==> src/rtl/rc4_pkg.sv <==
// ----------------------------------------------------------------------------
// rc4_pkg - shared types and constants for the RC4 PRGA decrypt stage. Rev 1.0
// ----------------------------------------------------------------------------
`default_nettype none

package rc4_pkg;

  localparam int RC4_S_SIZE          = 256;
  localparam int RC4_S_ADDR_W        = $clog2(RC4_S_SIZE);
  localparam int RC4_MSG_LEN_DEFAULT = 32;

  localparam logic [7:0] RC4_CHAR_LO    = 8'h61;
  localparam logic [7:0] RC4_CHAR_HI    = 8'h7A;
  localparam logic [7:0] RC4_CHAR_SPACE = 8'h20;

  typedef enum logic [3:0] {
    ST_IDLE    = 4'd0,
    ST_INIT    = 4'd1,
    ST_INC_I   = 4'd2,
    ST_RD_SI_A = 4'd3,
    ST_RD_SI_B = 4'd4,
    ST_CALC_J  = 4'd5,
    ST_RD_SJ_A = 4'd6,
    ST_RD_SJ_B = 4'd7,
    ST_WR_I    = 4'd8,
    ST_WR_J    = 4'd9,
    ST_RD_F_A  = 4'd10,
    ST_RD_F_B  = 4'd11,
    ST_WR_D    = 4'd12,
    ST_CHECK   = 4'd13,
    ST_DONE    = 4'd14
  } prga_state_t;

  // Plaintext alphabet accepted by the optional validity check.
  function automatic logic is_plain_char(input logic [7:0] b);
    return ((b >= RC4_CHAR_LO) && (b <= RC4_CHAR_HI)) || (b == RC4_CHAR_SPACE);
  endfunction

endpackage

`default_nettype wire

==> src/rtl/rc4_char_check.sv <==
// ----------------------------------------------------------------------------
// rc4_char_check - flags whether a decrypted byte is lowercase text or space.
// Used only when RC4_PRGA_CHAR_CHECK_EN is defined. Rev 1.0
// ----------------------------------------------------------------------------
`default_nettype none

module rc4_char_check
  import rc4_pkg::*;
(
  input  logic [7:0] char_in,
  output logic       valid
);

  assign valid = is_plain_char(char_in);

endmodule

`default_nettype wire

==> src/rtl/rc4_prga_decrypt.sv <==
// ----------------------------------------------------------------------------
// rc4_prga_decrypt - RC4 PRGA over s_RAM, XOR-decrypts the message ROM into
// the decrypted RAM. Macro RC4_PRGA_CHAR_CHECK_EN: abort on non-text. Rev 1.0
// ----------------------------------------------------------------------------
`default_nettype none

module rc4_prga_decrypt
  import rc4_pkg::*;
#(
  parameter int MSG_LEN = RC4_MSG_LEN_DEFAULT,
  parameter int ADDR_W  = 5
) (
  input  logic              clock,
  input  logic              i_reset,
  input  logic              start,
  output logic              finish,
  output logic              key_valid,
  output logic [7:0]        s_address,
  output logic [7:0]        s_data,
  output logic              s_wren,
  input  logic [7:0]        s_q,
  output logic [ADDR_W-1:0] rom_address,
  input  logic [7:0]        rom_q,
  output logic [ADDR_W-1:0] d_address,
  output logic [7:0]        d_data,
  output logic              d_wren
);

  localparam logic [ADDR_W:0] K_LAST = (ADDR_W+1)'(MSG_LEN - 1);
  localparam logic [ADDR_W:0] K_ONE  = (ADDR_W+1)'(1);

  prga_state_t state;

  logic [RC4_S_ADDR_W-1:0] i;
  logic [RC4_S_ADDR_W-1:0] j;
  logic [7:0]              si;
  logic [7:0]              sj;
  logic [7:0]              f;
  logic [ADDR_W:0]         k;

  logic [7:0] dec_byte;

  assign dec_byte = f ^ rom_q;

`ifdef RC4_PRGA_CHAR_CHECK_EN
  logic byte_ok;

  rc4_char_check u_char_check (
    .char_in (dec_byte),
    .valid   (byte_ok)
  );
`endif

  always_ff @(posedge clock) begin
    if (i_reset) begin
      state     <= ST_IDLE;
      i         <= '0;
      j         <= '0;
      k         <= '0;
      si        <= '0;
      sj        <= '0;
      f         <= '0;
      key_valid <= 1'b0;
    end else begin
      case (state)
        ST_IDLE: begin
          if (start) state <= ST_INIT;
        end
        ST_INIT: begin
          i         <= '0;
          j         <= '0;
          k         <= '0;
          key_valid <= 1'b1;
          state     <= ST_INC_I;
        end
        ST_INC_I: begin
          i     <= i + 8'd1;
          state <= ST_RD_SI_A;
        end
        ST_RD_SI_A: state <= ST_RD_SI_B;
        ST_RD_SI_B: begin
          si    <= s_q;
          state <= ST_CALC_J;
        end
        ST_CALC_J: begin
          j     <= j + si;
          state <= ST_RD_SJ_A;
        end
        ST_RD_SJ_A: state <= ST_RD_SJ_B;
        ST_RD_SJ_B: begin
          sj    <= s_q;
          state <= ST_WR_I;
        end
        ST_WR_I:   state <= ST_WR_J;
        ST_WR_J:   state <= ST_RD_F_A;
        ST_RD_F_A: state <= ST_RD_F_B;
        ST_RD_F_B: begin
          f     <= s_q;
          state <= ST_WR_D;
        end
        ST_WR_D: begin
`ifdef RC4_PRGA_CHAR_CHECK_EN
          // The offending byte is still written; the run just stops here.
          if (!byte_ok) begin
            key_valid <= 1'b0;
            state     <= ST_DONE;
          end else begin
            state <= ST_CHECK;
          end
`else
          state <= ST_CHECK;
`endif
        end
        ST_CHECK: begin
          k     <= k + K_ONE;
          state <= (k == K_LAST) ? ST_DONE : ST_INC_I;
        end
        ST_DONE: state <= ST_IDLE;
        default: state <= ST_IDLE;
      endcase
    end
  end

  // s_RAM and output-RAM controls are pure decodes of the current state.
  always_comb begin
    s_address = '0;
    s_data    = '0;
    s_wren    = 1'b0;
    d_data    = '0;
    d_wren    = 1'b0;
    finish    = 1'b0;
    case (state)
      ST_RD_SI_A, ST_RD_SI_B: s_address = i;
      ST_RD_SJ_A, ST_RD_SJ_B: s_address = j;
      ST_WR_I: begin
        s_address = i;
        s_data    = sj;
        s_wren    = 1'b1;
      end
      ST_WR_J: begin
        s_address = j;
        s_data    = si;
        s_wren    = 1'b1;
      end
      ST_RD_F_A, ST_RD_F_B: s_address = si + sj;
      ST_WR_D: begin
        d_data = dec_byte;
        d_wren = 1'b1;
      end
      ST_DONE: finish = 1'b1;
      default: ;
    endcase
  end

  assign rom_address = k[ADDR_W-1:0];
  assign d_address   = k[ADDR_W-1:0];

endmodule

`default_nettype wire

==> config.mk <==
export PLATFORM = asap7
export DESIGN_NAME = rc4_prga_decrypt
export DESIGN_NICKNAME = d
export VERILOG_FILES = /design/src/rtl/rc4_pkg.sv /design/src/rtl/rc4_char_check.sv /design/src/rtl/rc4_prga_decrypt.sv
export SDC_FILE = /design/constraint.sdc
export NUM_CORES = 1
export LEC_CHECK = 0
export CORE_UTILIZATION = 45
export CORNER = WC
export DETAILED_ROUTE_END_ITERATION = 7
export DONT_BUFFER_PORTS = 1
export HOLD_SLACK_MARGIN = 10.0
export PLACE_DENSITY = 0.62
export SLEW_MARGIN = 20
export SYNTH_ARGS = -nofsm -noshare
export SYNTH_HDL_FRONTEND = slang
export SYNTH_SLANG_ARGS = --single-unit
==> constraint.sdc <==
# times in ps, capacitances in fF
create_clock -name clock -period 560 [get_ports clock]
set_input_delay 84 -clock clock [delete_from_list [all_inputs] [get_ports clock]]
set_output_delay 84 -clock clock [all_outputs]
set_load 1 [all_outputs]
======== After elaboration in Yosys (flattened, before gate mapping) ========
Cells that the tools add are included.
operators by class
  reduce and logical (&&, ||, !) cells .... 8
  bitwise operators ....................... 1
  add/subtract/negate cells ............... 4
  muxes and demuxes ....................... 12
  eq/ne operators ......................... 16
operator list
  kind                                           count
  one-hot mux 4 bit (14 select lines)            1
  one-hot mux 8 bit (2 select lines)             3
  == test 4 bit, second input constant           7
  one-hot mux 8 bit (3 select lines)             1
  adder 8 bit                                    2
  == test 4 x 3 -> 1 bit, second input constant  4
  one-hot mux 6 bit (2 select lines)             1
  adder 8 x 1 -> 8 bit, second input constant    1
  == test 4 x 2 -> 1 bit, second input constant  2
  two-way mux 4 bit                              2
  two-way mux 8 bit                              1
  XOR 8 bit                                      1
  adder 6 x 1 -> 6 bit, second input constant    1
  == test 6 x 5 -> 1 bit, second input constant  1
  nonzero test 2 bit                             3
  OR reduction 3 bit                             2
  == test 4 x 1 -> 1 bit, second input constant  1
  logical NOT 4 bit                              1
  OR reduction 2 bit                             2
  two-way mux 1 bit                              3
  != test 2 bit, second input constant           1
word-level totals
  bits in registers ....................... 51
  logic and storage cells ................. 49
  bits of input ports ..................... 19

======== Depth between registers and ports, before layout ========
Gate-level depths: netlist of the first run.
  depth after elaboration ................. 3
  depth in mapped cells ................... 8
  depth with buffers taken out ............ 7

======== Worst setup path before layout of the first run ========
No wires, ideal clock.
  kind .................................... register to output
  start ................................... register si[1]
  end ..................................... output s_address[6]
  stages on the path, launching flop included .. 8
  data arrival time ....................... 399.0 ps
  slack ................................... 77.0 ps
  path through ............................ DFFHQNx1 > INVx1 > FAx1 > MAJx2 > OA221x2 > NOR2x1 > XNOR2x2 > AO21x1
on the way
  cells in the longest elaborated chain, start to end .. 2
RTL lines
  element                             line                     text
  start, declared                     rc4_prga_decrypt.sv:36   logic [7:0] si;
  start signal, assigned              rc4_prga_decrypt.sv:82   si <= s_q;
  adder 8 bit                         rc4_prga_decrypt.sv:145  ST_RD_F_A, ST_RD_F_B: s_address = si + sj;
  one-hot mux 8 bit (3 select lines)  rc4_prga_decrypt.sv:132  case (state)
  end, declared                       rc4_prga_decrypt.sv:18   output logic [7:0] s_address,
No other way between the ends.

======== Worst setup path in the final report of the first run ========
Ends and elaborated chain as after synthesis.

==> results of run 1 <==
## layout by cell type, fill, tap and decap left out, types with 6 or more instances in the layout
| cell type | instances |
|---|---|
| AND2x2 | 21 |
| AOI21x1 | 11 |
| DFFHQNx2 | 6 |
| AO21x1 | 15 |
| BUFx2 | 28 |
| NOR2x1 | 15 |
| XNOR2x2 | 22 |
| INVx1 | 34 |
| OR2x2 | 11 |
| NAND2x1 | 43 |
| OA211x2 | 40 |
| OA22x2 | 6 |
| DFFHQNx1 | 45 |
| OR4x1 | 11 |
| AND4x1 | 6 |
| OR3x1 | 24 |
| OA21x2 | 18 |
| AND3x1 | 11 |
| MAJx2 | 8 |
| OAI21x1 | 9 |
| OA222x2 | 6 |
## routing by layer
layer	track usage (%)	vias up	part of all wire [%]
M1	-	1507	-
M2	18.7	2146	43
M3	14.0	213	46
M4	3.19	25	9.7
M5	1.69	0	1.8
M6	0	0	0
M7	0	-	0
## stage by stage
step / hold slack [ps] / instance area [µm²] / TNS [ps] / instances
2_1_floorplan: 94.5 / 56.4 / 0 / 474
3_3_place_gp: 77.6 / 53.9 / 0 / 492
3_5_place_dp: 77.9 / 53.9 / 0 / 492
4_1_cts: 14.4 / 54.9 / 0 / 503
5_1_grt: 10.1 / 56.0 / -25.3 / 516
6_report: 15.4 / 56.0 / 0 / 516
## worst reg2reg max path: stages (launching register included)
cell      delay [ps]
DFFHQNx1          92
BUFx2             50
NOR2x1            26
FAx1              42
MAJx2             57
MAJx2             51
OR4x1             59
OA211x2           57
AOI21x1           18
## cell families after synthesis
family                     count (synthesis)  synth area share, %
AOI/OAI and AO/OA                        116                 24.5
xor gates and xnor gates                  28                 7.99
adders and majority gates                 10                 2.59
buffers and inverters                    116                 13.6
DFF                                       51                 26.4
and+or+nand+nor                          153                 25.0
## power by group through the flow
stage	clock network (W)	logic (W)	registers, W
floorplan	0	0.0000227	0.0000911
global placement	0	0.0000218	0.0000923
detailed placement	0	0.0000220	0.0000923
CTS	0.0000433	0.0000229	0.0000886
global route	0.0000460	0.0000260	0.0000883
finish	0.0000427	0.0000246	0.0000882
## layout make-up
type	instances	area, µm²	share of cell area [%]
inverter	38	1.74	3.10
tap	82	2.39	4.27
timing repair buffer	30	2.30	4.11
clock inverter	1	0.0729	0.130
clock buffer	7	0.656	1.17
multi-input combinational	307	33.9	60.5
sequential	51	15.0	26.7
## final timing paths
check	from	endpoint
max	si[1]	s_address[6]
min	s_q[1]	si[1]
max reg2reg	si[0]	j[4]
min reg2reg	k[4]	k[4]
## flip-flops by register name, indices dropped and copies added (netlist names)
signal,cells
k,6
key_valid,1
sj,8
f,8
i,8
j,8
state,4
si,8
## repair_timing
| action | CTS | global route |
|---|---|---|
| hold buffers | 2 | 5 |
| endpoints found under the setup margin | 13 | 15 |
| hold endpoints to repair | 15 | 6 |
| pin swaps | 0 | 6 |
| gates resized for setup | 5 | 4 |
| setup buffers | 1 | 8 |
==> qor.txt, run 1 <==
Wire length on M3: 507 µm
Core Util, Final: 45.5%
CP Data Arrival Time: 468 ps
Worst-path clk slew: 43 ps
Status: completed
Filler instances: 619
Die width: 13.2 µm
Post-Syn Nets: 495
Cell with the most instances after synthesis: BUFx2
Via count: 3,891
Largest delay share family, worst path: adder cells
Post-synth top area share: 26.4%
Sw Ratio: 27.0%
Port buffer count: 0
Pwr Total: 0.000156 W
Hpwl dp: 797 µm
P&R area growth vs syn: -0.569%
Worst EP required: 476 ps
Ratio of total power to cell area: 2780 nW/µm²
CP Max Fanout: 3
PnR worst setup slack: 8.41 ps
Worst vdd ir: 1.69 mV
Critical path, cell by cell: INVx2 -> FAx1 -> MAJx2 -> OA221x2 -> NOR2x1 -> XNOR2x2 -> AO21x1
H-tree depth: 2
Post-route DRC: 0
Hold Crit Class: input port to flop
CTS tree: built
Flop-to-flop setup slack: 86 ps
Flip-flop and latch count after synthesis: 51
CTS Buf Count: 5
Count of cell types in the netlist: 38
Max stage delay on crit path: 93 ps
Maxcap violations: 0
Critical path launch point type: flop
Clock power share: 27.4%
CP Capture Type: output port
Worst skew pair latency: 86 ps
Synth Cell Area: 56.4 µm²
Post-synth top cells: BUFx2 (73), DFFHQNx1 (51), NAND2x1 (43)
Reg2reg path depth: 8
Worst Path Buf+Inv: 1
Vias in the first global route: 3,418
Die height: 13.2 µm
Max stage delay cell, worst path: DFFHQNx1
Clock Path Buffers: 2
Synth area leader: DFFHQNx1
Wl on M2: 471 µm
Largest net degree at the start of global routing: 33
Ys Warns: 1
Routability cong.: 0.550
Measured slew at the worst slew-check pin: 152 ps
GRT overflow: 0
Worst path depth: 7
Final setup violation count: 0
First-pass GRT wire length: 1730 µm
Post-synthesis sequential area ratio: 26.4%
TritonRoute pass-1 iters: 4
FFs w/ async S/R, synth: 0%
Cells after Synth: 474
WHS Path Cells: 1
Pint: 0.000113 W
Final ANT Viol Nets: 0
CTS Sinks: 51
Share of cells above drive strength 1: 43.8%
Fin crit period: 552 ps
Die area: 174 µm²
Synth Area per Inst: 0.119 µm²
Synth area leaders: DFFHQNx1 (26%), BUFx2 (9.4%), OA211x2 (8.3%)
Leakage: 752 nW
Max-slew violations: 0
RSZ-0062 raised after global routing: yes
WL M4: 107 µm
Ys flop type: DFFHQNx1
Tcrit/Tclk final: 98.5%
Total routed wirelength: 1110 µm
Final nets: 454
NetSw: 0.0000420 W
Combinational power share: 15.8%
Endpoints failing hold: 0
Sequential Power Share: 56.7%
Drt first-iter violations: 97
Core Footprint: 123 µm²
Max-slew headroom: 52.4%
Dpl ws: 74.6 ps
Antenna Cells: 0
Core Rows: 41
Fmax: 1810 MHz
Vias per inst: 7.54
Tot GR Track Use: 7.65%
Crit Path Category: flop to output port
Root Driver: BUFx4
IO Pins: 57
Initial Util: 45.8%
Worst clock skew: 5.82 ps
Routed len/inst: 2.14 µm
Power figures use the tool's default switching activity.
==> run 2: changes to the inputs <==
--- a/config.mk
+++ b/config.mk
@@ -5,6 +5,7 @@
 export SDC_FILE = /design/constraint.sdc
 export NUM_CORES = 1
 export LEC_CHECK = 0
+export CORE_ASPECT_RATIO = 1.1
 export CORE_UTILIZATION = 45
 export CORNER = WC
 export DETAILED_ROUTE_END_ITERATION = 7
==> run 2 against run 1 <==
Against the previous run:
- design area is 0.75% higher
- maximum frequency is 1.5% higher
- worst hold slack improved by 0.45 ps
- via count grew 0.31%
- flip-flop and latch count is the same
- register-to-register slack worse by 27 ps
- wire length decreased by 0.18%
- clock skew grew 0.63 ps
- utilization is 0.21 points higher
- critical endpoint is now s_address[4]
- largest cell class unchanged
==> qor.txt, run 2 (same netlist as run 1, synthesis figures left out) <==
Status: completed
Core Util, Final: 45.7% (+0.21 points)
Post-route DRC: 0 (unchanged)
H-tree depth: 2 (unchanged)
Routed len/inst: 2.12 µm (-1.1%)
Design Area, Final: 56.5 µm² (+0.75%)
Hpwl dp: 814 µm (+2.1%)
Worst Path Buf+Inv: 1 (unchanged)
Reg2reg path depth: 9 (+1)
Worst vdd ir: 1.72 mV (+1.6%)
Final ANT Viol Nets: 0 (unchanged)
Wl on M2: 438 µm (-7.0%)
CP Capture Type: output port
P&R area growth vs syn: 0.181%
Non-filler instance count after layout: 521 (+0.97%)
Hold Crit Class: input port to flop
Vias in the first global route: 3,461 (+1.3%)
RSZ-0062 raised after global routing: yes
Routability cong.: 0.560 (+1.9%)
IO Pins: 57 (unchanged)
Leakage: 759 nW (+0.91%)
Share of cells above drive strength 1: 42.8% (-1.0 points)
Post-placement cell count: 497 (+1.0%)
Worst EP required: 476 ps (about the same)
Wire length on M3: 544 µm (+7.3%)
Worst clock skew: 6.45 ps (+0.627 ps)
Tcrit/Tclk final: 97.1% (-1.4 points)
Fmax: 1840 MHz (+1.5%)
CTS tree: built
Dpl ws: 76.3 ps (+1.68 ps)
Largest net degree at the start of global routing: 34 (+3.0%)
GRT overflow: 0 (unchanged)
Clock Path Buffers: 2 (unchanged)
Max-slew headroom: 27.7% (-25 points)
Max stage delay on crit path: 91 ps (-2 ps)
Tot GR Track Use: 7.62% (-0.034 points)
WL M4: 100 µm (-6.5%)
Die width: 12.7 µm (-3.9%)
Via count: 3,903 (+0.31%)
First-pass GRT wire length: 1740 µm (+0.35%)
CP most frequent cell: MAJx2
Worst skew pair latency: 87 ps (about the same)
PnR worst setup slack: 16.5 ps (+8.07 ps)
Critical path launch point type: flop
Commonest non-fill, non-tap cell in the layout: DFFHQNx1
Max-slew violations: 0 (unchanged)
Crit Path Category: flop to output port
Worst-path clk slew: 45 ps (+2 ps)
Vias per inst: 7.49 (-0.65%)
Root Driver: BUFx4
Max stage delay cell, worst path: DFFHQNx1
Ratio of total power to cell area: 3050 nW/µm² (+10%)
DP Area: 54.0 µm² (+0.27%)
Antenna Cells: 0 (unchanged)
Drt first-iter violations: 72 (-26%)
Initial Util: 45.6% (-0.13 points)
Maxcap violations: 0 (unchanged)
Final setup TNS: 0 ps (unchanged)
Final nets: 455 (+0.22%)
Port buffer count: 0 (unchanged)
CTS Sinks: 51 (unchanged)
Commonest cells after routing, fill and taps aside: DFFHQNx1 (48), NAND2x1 (43), OA211x2 (40)
Critical path, cell by cell: NOR2x1 -> FAx1 -> MAJx2 -> MAJx2 -> XNOR2x2 -> OA222x2 -> INVx1
Die height: 13.7 µm (+4.1%)
CTS Buf Count: 5 (unchanged)
Measured slew at the worst slew-check pin: 231 ps (+79.0 ps)
CP Max Fanout: 2 (-1)
Core Footprint: 124 µm² (+0.30%)
Fin crit period: 544 ps (-8.07 ps)
WHS Path Cells: 1 (unchanged)
Core Rows: 43 (+4.9%)
Die area: 174 µm² (about the same)
CP Data Arrival Time: 460 ps (-8 ps)
Worst path depth: 7 (unchanged)
Final setup violation count: 0 (unchanged)
Largest delay share family, worst path: adder cells
TritonRoute pass-1 iters: 4 (unchanged)
Total routed wirelength: 1100 µm (-0.18%)
Endpoints failing hold: 0 (unchanged)
[run 2: changes by cell type in the layout (fill, tap and decap cells not counted)]
| cell | delta |
|---|---|
| AND4x2 | -1 |
| INVx5 | +1 |
| DFFHQNx1 | +3 |
| BUFx24 | +1 |
| BUFx2 | +1 |
| AND4x1 | +1 |
| DFFHQNx2 | -3 |
| BUFx3 | -1 |
| BUFx6f | -1 |
| INVx3 | -1 |
| NOR2x2 | -1 |
| NOR2x1 | +1 |
| BUFx4f | +1 |
[run 2: repair_timing]
item	4_1_cts	5_1_grt
setup buffers	3	5
setup endpoints to repair	2	5
gates cloned	0	0
endpoints found under the hold margin	14	12
hold buffers	1	7
pin swaps	0	3
resized for setup	1	4
[run 2: area by class of cell]
cell class / count / area (µm²)
clock inverter: 1 / 0.102
multi-input combinational: 307 / 33.9
timing repair buffer: 31 / 2.29
inverter: 38 / 1.74
fill: 654 / 67.0
sequential: 51 / 14.9
tap: 86 / 2.51
clock buffer: 7 / 1.06
[run 2: report_power, final]
part | switching [W] | total [W] | internal (W)
logic | 0.0000138 | 0.0000249 | 0.0000105
clock network | 0.0000294 | 0.0000596 | 0.0000302
registers | 0.00000170 | 0.0000879 | 0.0000861
[run 2: metrics by stage]
stage                     hold slack [ps]  total power, W
final                                15.9        0.000172
after global routing                 10.0        0.000177
after CTS                            13.1        0.000172
after detailed placement             78.2        0.000114
after global placement               78.1        0.000114
after floorplan                      94.5        0.000114
[run 2: worst paths after layout]
kind | startpoint | to | slack [ps]
hold / removal | s_q[3] | si[3] | 16
setup reg to reg | si[0] | j[4] | 59
hold reg to reg | k[4] | k[4] | 99
setup / recovery | sj[0] | s_address[4] | 16
[run 2: metal layers]
| layer | global-route usage (%) | up-vias | share of wire [%] |
|---|---|---|---|
| M1 | - | 1510 | - |
| M2 | 17.3 | 2161 | 40 |
| M3 | 15.2 | 203 | 49 |
| M4 | 2.91 | 29 | 9.1 |
| M5 | 1.60 | 0 | 1.9 |
| M6 | 0 | 0 | 0 |
| M7 | 0 | - | 0 |
==> run 3: changes to the inputs <==
--- a/config.mk
+++ b/config.mk
@@ -11,6 +11,7 @@
 export DETAILED_ROUTE_END_ITERATION = 7
 export DONT_BUFFER_PORTS = 1
 export HOLD_SLACK_MARGIN = 10.0
+export MAX_ROUTING_LAYER = M5
 export PLACE_DENSITY = 0.62
 export SLEW_MARGIN = 20
 export SYNTH_ARGS = -nofsm -noshare
==> run 3 against run 2 <==
Against the previous run:
- maximum frequency is 1.1% lower
- register-to-register slack hardly changed
- largest cell class unchanged
- combinational power hardly changed
- sequential power hardly changed
==> qor.txt, run 3 (same netlist as run 1, synthesis figures left out) <==
Final ANT Viol Nets: 0 (unchanged)
Root Driver: BUFx4
Core Footprint: 124 µm² (unchanged)
CP Data Arrival Time: 466 ps (+6 ps)
Measured slew at the worst slew-check pin: 229 ps (-2.13 ps)
CTS tree: built
Worst EP required: 476 ps (about the same)
Largest delay share family, worst path: flip-flops
Commonest cells after routing, fill and taps aside: DFFHQNx1 (49), NAND2x1 (43), OA211x2 (40)
Final setup violation count: 0 (unchanged)
Max-slew headroom: 28.3% (+0.67 points)
Routed len/inst: 2.10 µm (-1.0%)
Worst Path Buf+Inv: 0 (-1)
Reg2reg path depth: 9 (unchanged)
Die width: 12.7 µm (unchanged)
Port buffer count: 0 (unchanged)
Routability cong.: 0.623 (+11%)
Maxcap violations: 0 (unchanged)
Tot GR Track Use: 9.69% (+2.1 points)
PnR worst setup slack: 10.5 ps (-6.00 ps)
Dpl ws: 75.4 ps (-0.918 ps)
Worst-path clk slew: 45 ps (about the same)
CP Max Fanout: 15 (+13)
FF-to-FF Start: si[0]
Fmax: 1820 MHz (-1.1%)
RSZ-0062 raised after global routing: yes
CP Capture Type: output port
Die height: 13.7 µm (unchanged)
Share of cells above drive strength 1: 42.9% (+0.13 points)
Final nets: 456 (+0.22%)
Critical path, cell by cell: OA22x2 -> OR4x1 -> NAND2x1 -> OR4x1 -> NAND3x1
Worst vdd ir: 1.76 mV (+2.5%)
Tcrit/Tclk final: 98.1% (+1.1 points)
Worst skew pair latency: 88 ps (about the same)
Post-route DRC: 0 (unchanged)
Total routed wirelength: 1100 µm (-0.82%)
Fin crit period: 550 ps (+6.00 ps)
Clock Path Buffers: 2 (unchanged)
Largest net degree at the start of global routing: 34 (unchanged)
Antenna Cells: 0 (unchanged)
Commonest non-fill, non-tap cell in the layout: DFFHQNx1
CTS Sinks: 51 (unchanged)
Critical path launch point type: flop
CP startpoint: si[4]
Via count: 3,829 (-1.9%)
Vias per inst: 7.34 (-2.1%)
Pwr Total: 0.000172 W (about the same)
DP Area: 54.0 µm² (unchanged)
TritonRoute pass-1 iters: 4 (unchanged)
GRT overflow: 0 (unchanged)
Max stage delay on crit path: 164 ps (+73 ps)
Leakage: 760 nW (about the same)
CTS Buf Count: 5 (unchanged)
Endpoints failing hold: 0 (unchanged)
Worst path depth: 5 (-2)
Beginning of the worst hold path: s_q[6]
Core Rows: 43 (unchanged)
P&R area growth vs syn: 0.285%
IO Pins: 57 (unchanged)
Design Area, Final: 56.5 µm² (+0.10%)
Worst clock skew: 5.95 ps (-0.497 ps)
Flop-to-flop setup slack: 58 ps (about the same)
Vias in the first global route: 3,382 (-2.3%)
Die area: 174 µm² (unchanged)
Crit path capture: s_address[7]
WHS Path Cells: 1 (unchanged)
Final setup TNS: 0 ps (unchanged)
Max-slew violations: 0 (unchanged)
Core Util, Final: 45.8% (+0.047 points)
CP most frequent cell: OR4x1
Status: completed
Hold Crit Class: input port to flop
Ratio of total power to cell area: 3050 nW/µm² (-0.14%)
H-tree depth: 2 (unchanged)
RR Endpoint: j[4]
Crit Path Category: flop to output port
Hpwl dp: 808 µm (-0.72%)
Initial Util: 45.6% (unchanged)
Max stage delay cell, worst path: DFFHQNx1
First-pass GRT wire length: 1700 µm (-2.4%)
Drt first-iter violations: 91 (+26%)
==> run 3: worst min path at each step <==
stage and endpoint:
6_report f[6], 4_1_cts f[4], 3_5_place_dp i[7], 3_3_place_gp i[3], 2_1_floorplan k[4], 5_1_grt sj[0]
==> run 3: cell type report <==
cell class                 instances  area, µm²
clock buffer                       7       1.06
clock inverter                     1      0.102
fill                             644       67.0
inverter                          38       1.75
multi-input combinational        307       33.9
sequential                        51       14.9
tap                               86       2.51
timing repair buffer              32       2.35
==> run 3: stage by stage <==
step	hold slack (ps)	instances
after detailed placement	78.0	497
after floorplan	94.5	474
after CTS	14.0	508
after global routing	10.5	522
final	14.2	522
after global placement	78.1	497
==> run 3: layer usage <==
| layer | track usage [%] | wire (µm) | up-vias |
|---|---|---|---|
| M7 | - | 0 | - |
| M6 | - | 0 | 0 |
| M5 | 1.46 | 21 | 0 |
| M4 | 2.91 | 83 | 32 |
| M3 | 14.9 | 539 | 170 |
| M2 | 17.0 | 451 | 2115 |
| M1 | - | - | 1512 |
==> run 3: worst register-to-register path: stages, from the launching register on <==
cell and delay, ps:
DFFHQNx1 92, BUFx2 43, BUFx2 38, NOR2x1 22, FAx1 43, MAJx2 56, MAJx2 50, OR4x1 60
OA211x2 58, AOI21x1 18
==> run 3: what timing repair did <==
action / in CTS / in global routing
setup endpoints to repair: 2 / 5
cloned: 0 / 0
hold endpoints to repair: 14 / 13
setup buffers: 2 / 7
pin swaps: 0 / 4
hold buffers: 1 / 7
gates resized for setup: 1 / 3
==> run 3: power breakdown <==
group	switching (W)	internal, W	leakage, nW
combinational	0.0000137	0.0000106	608
sequential	0.00000178	0.0000861	130
clock	0.0000292	0.0000302	21.8
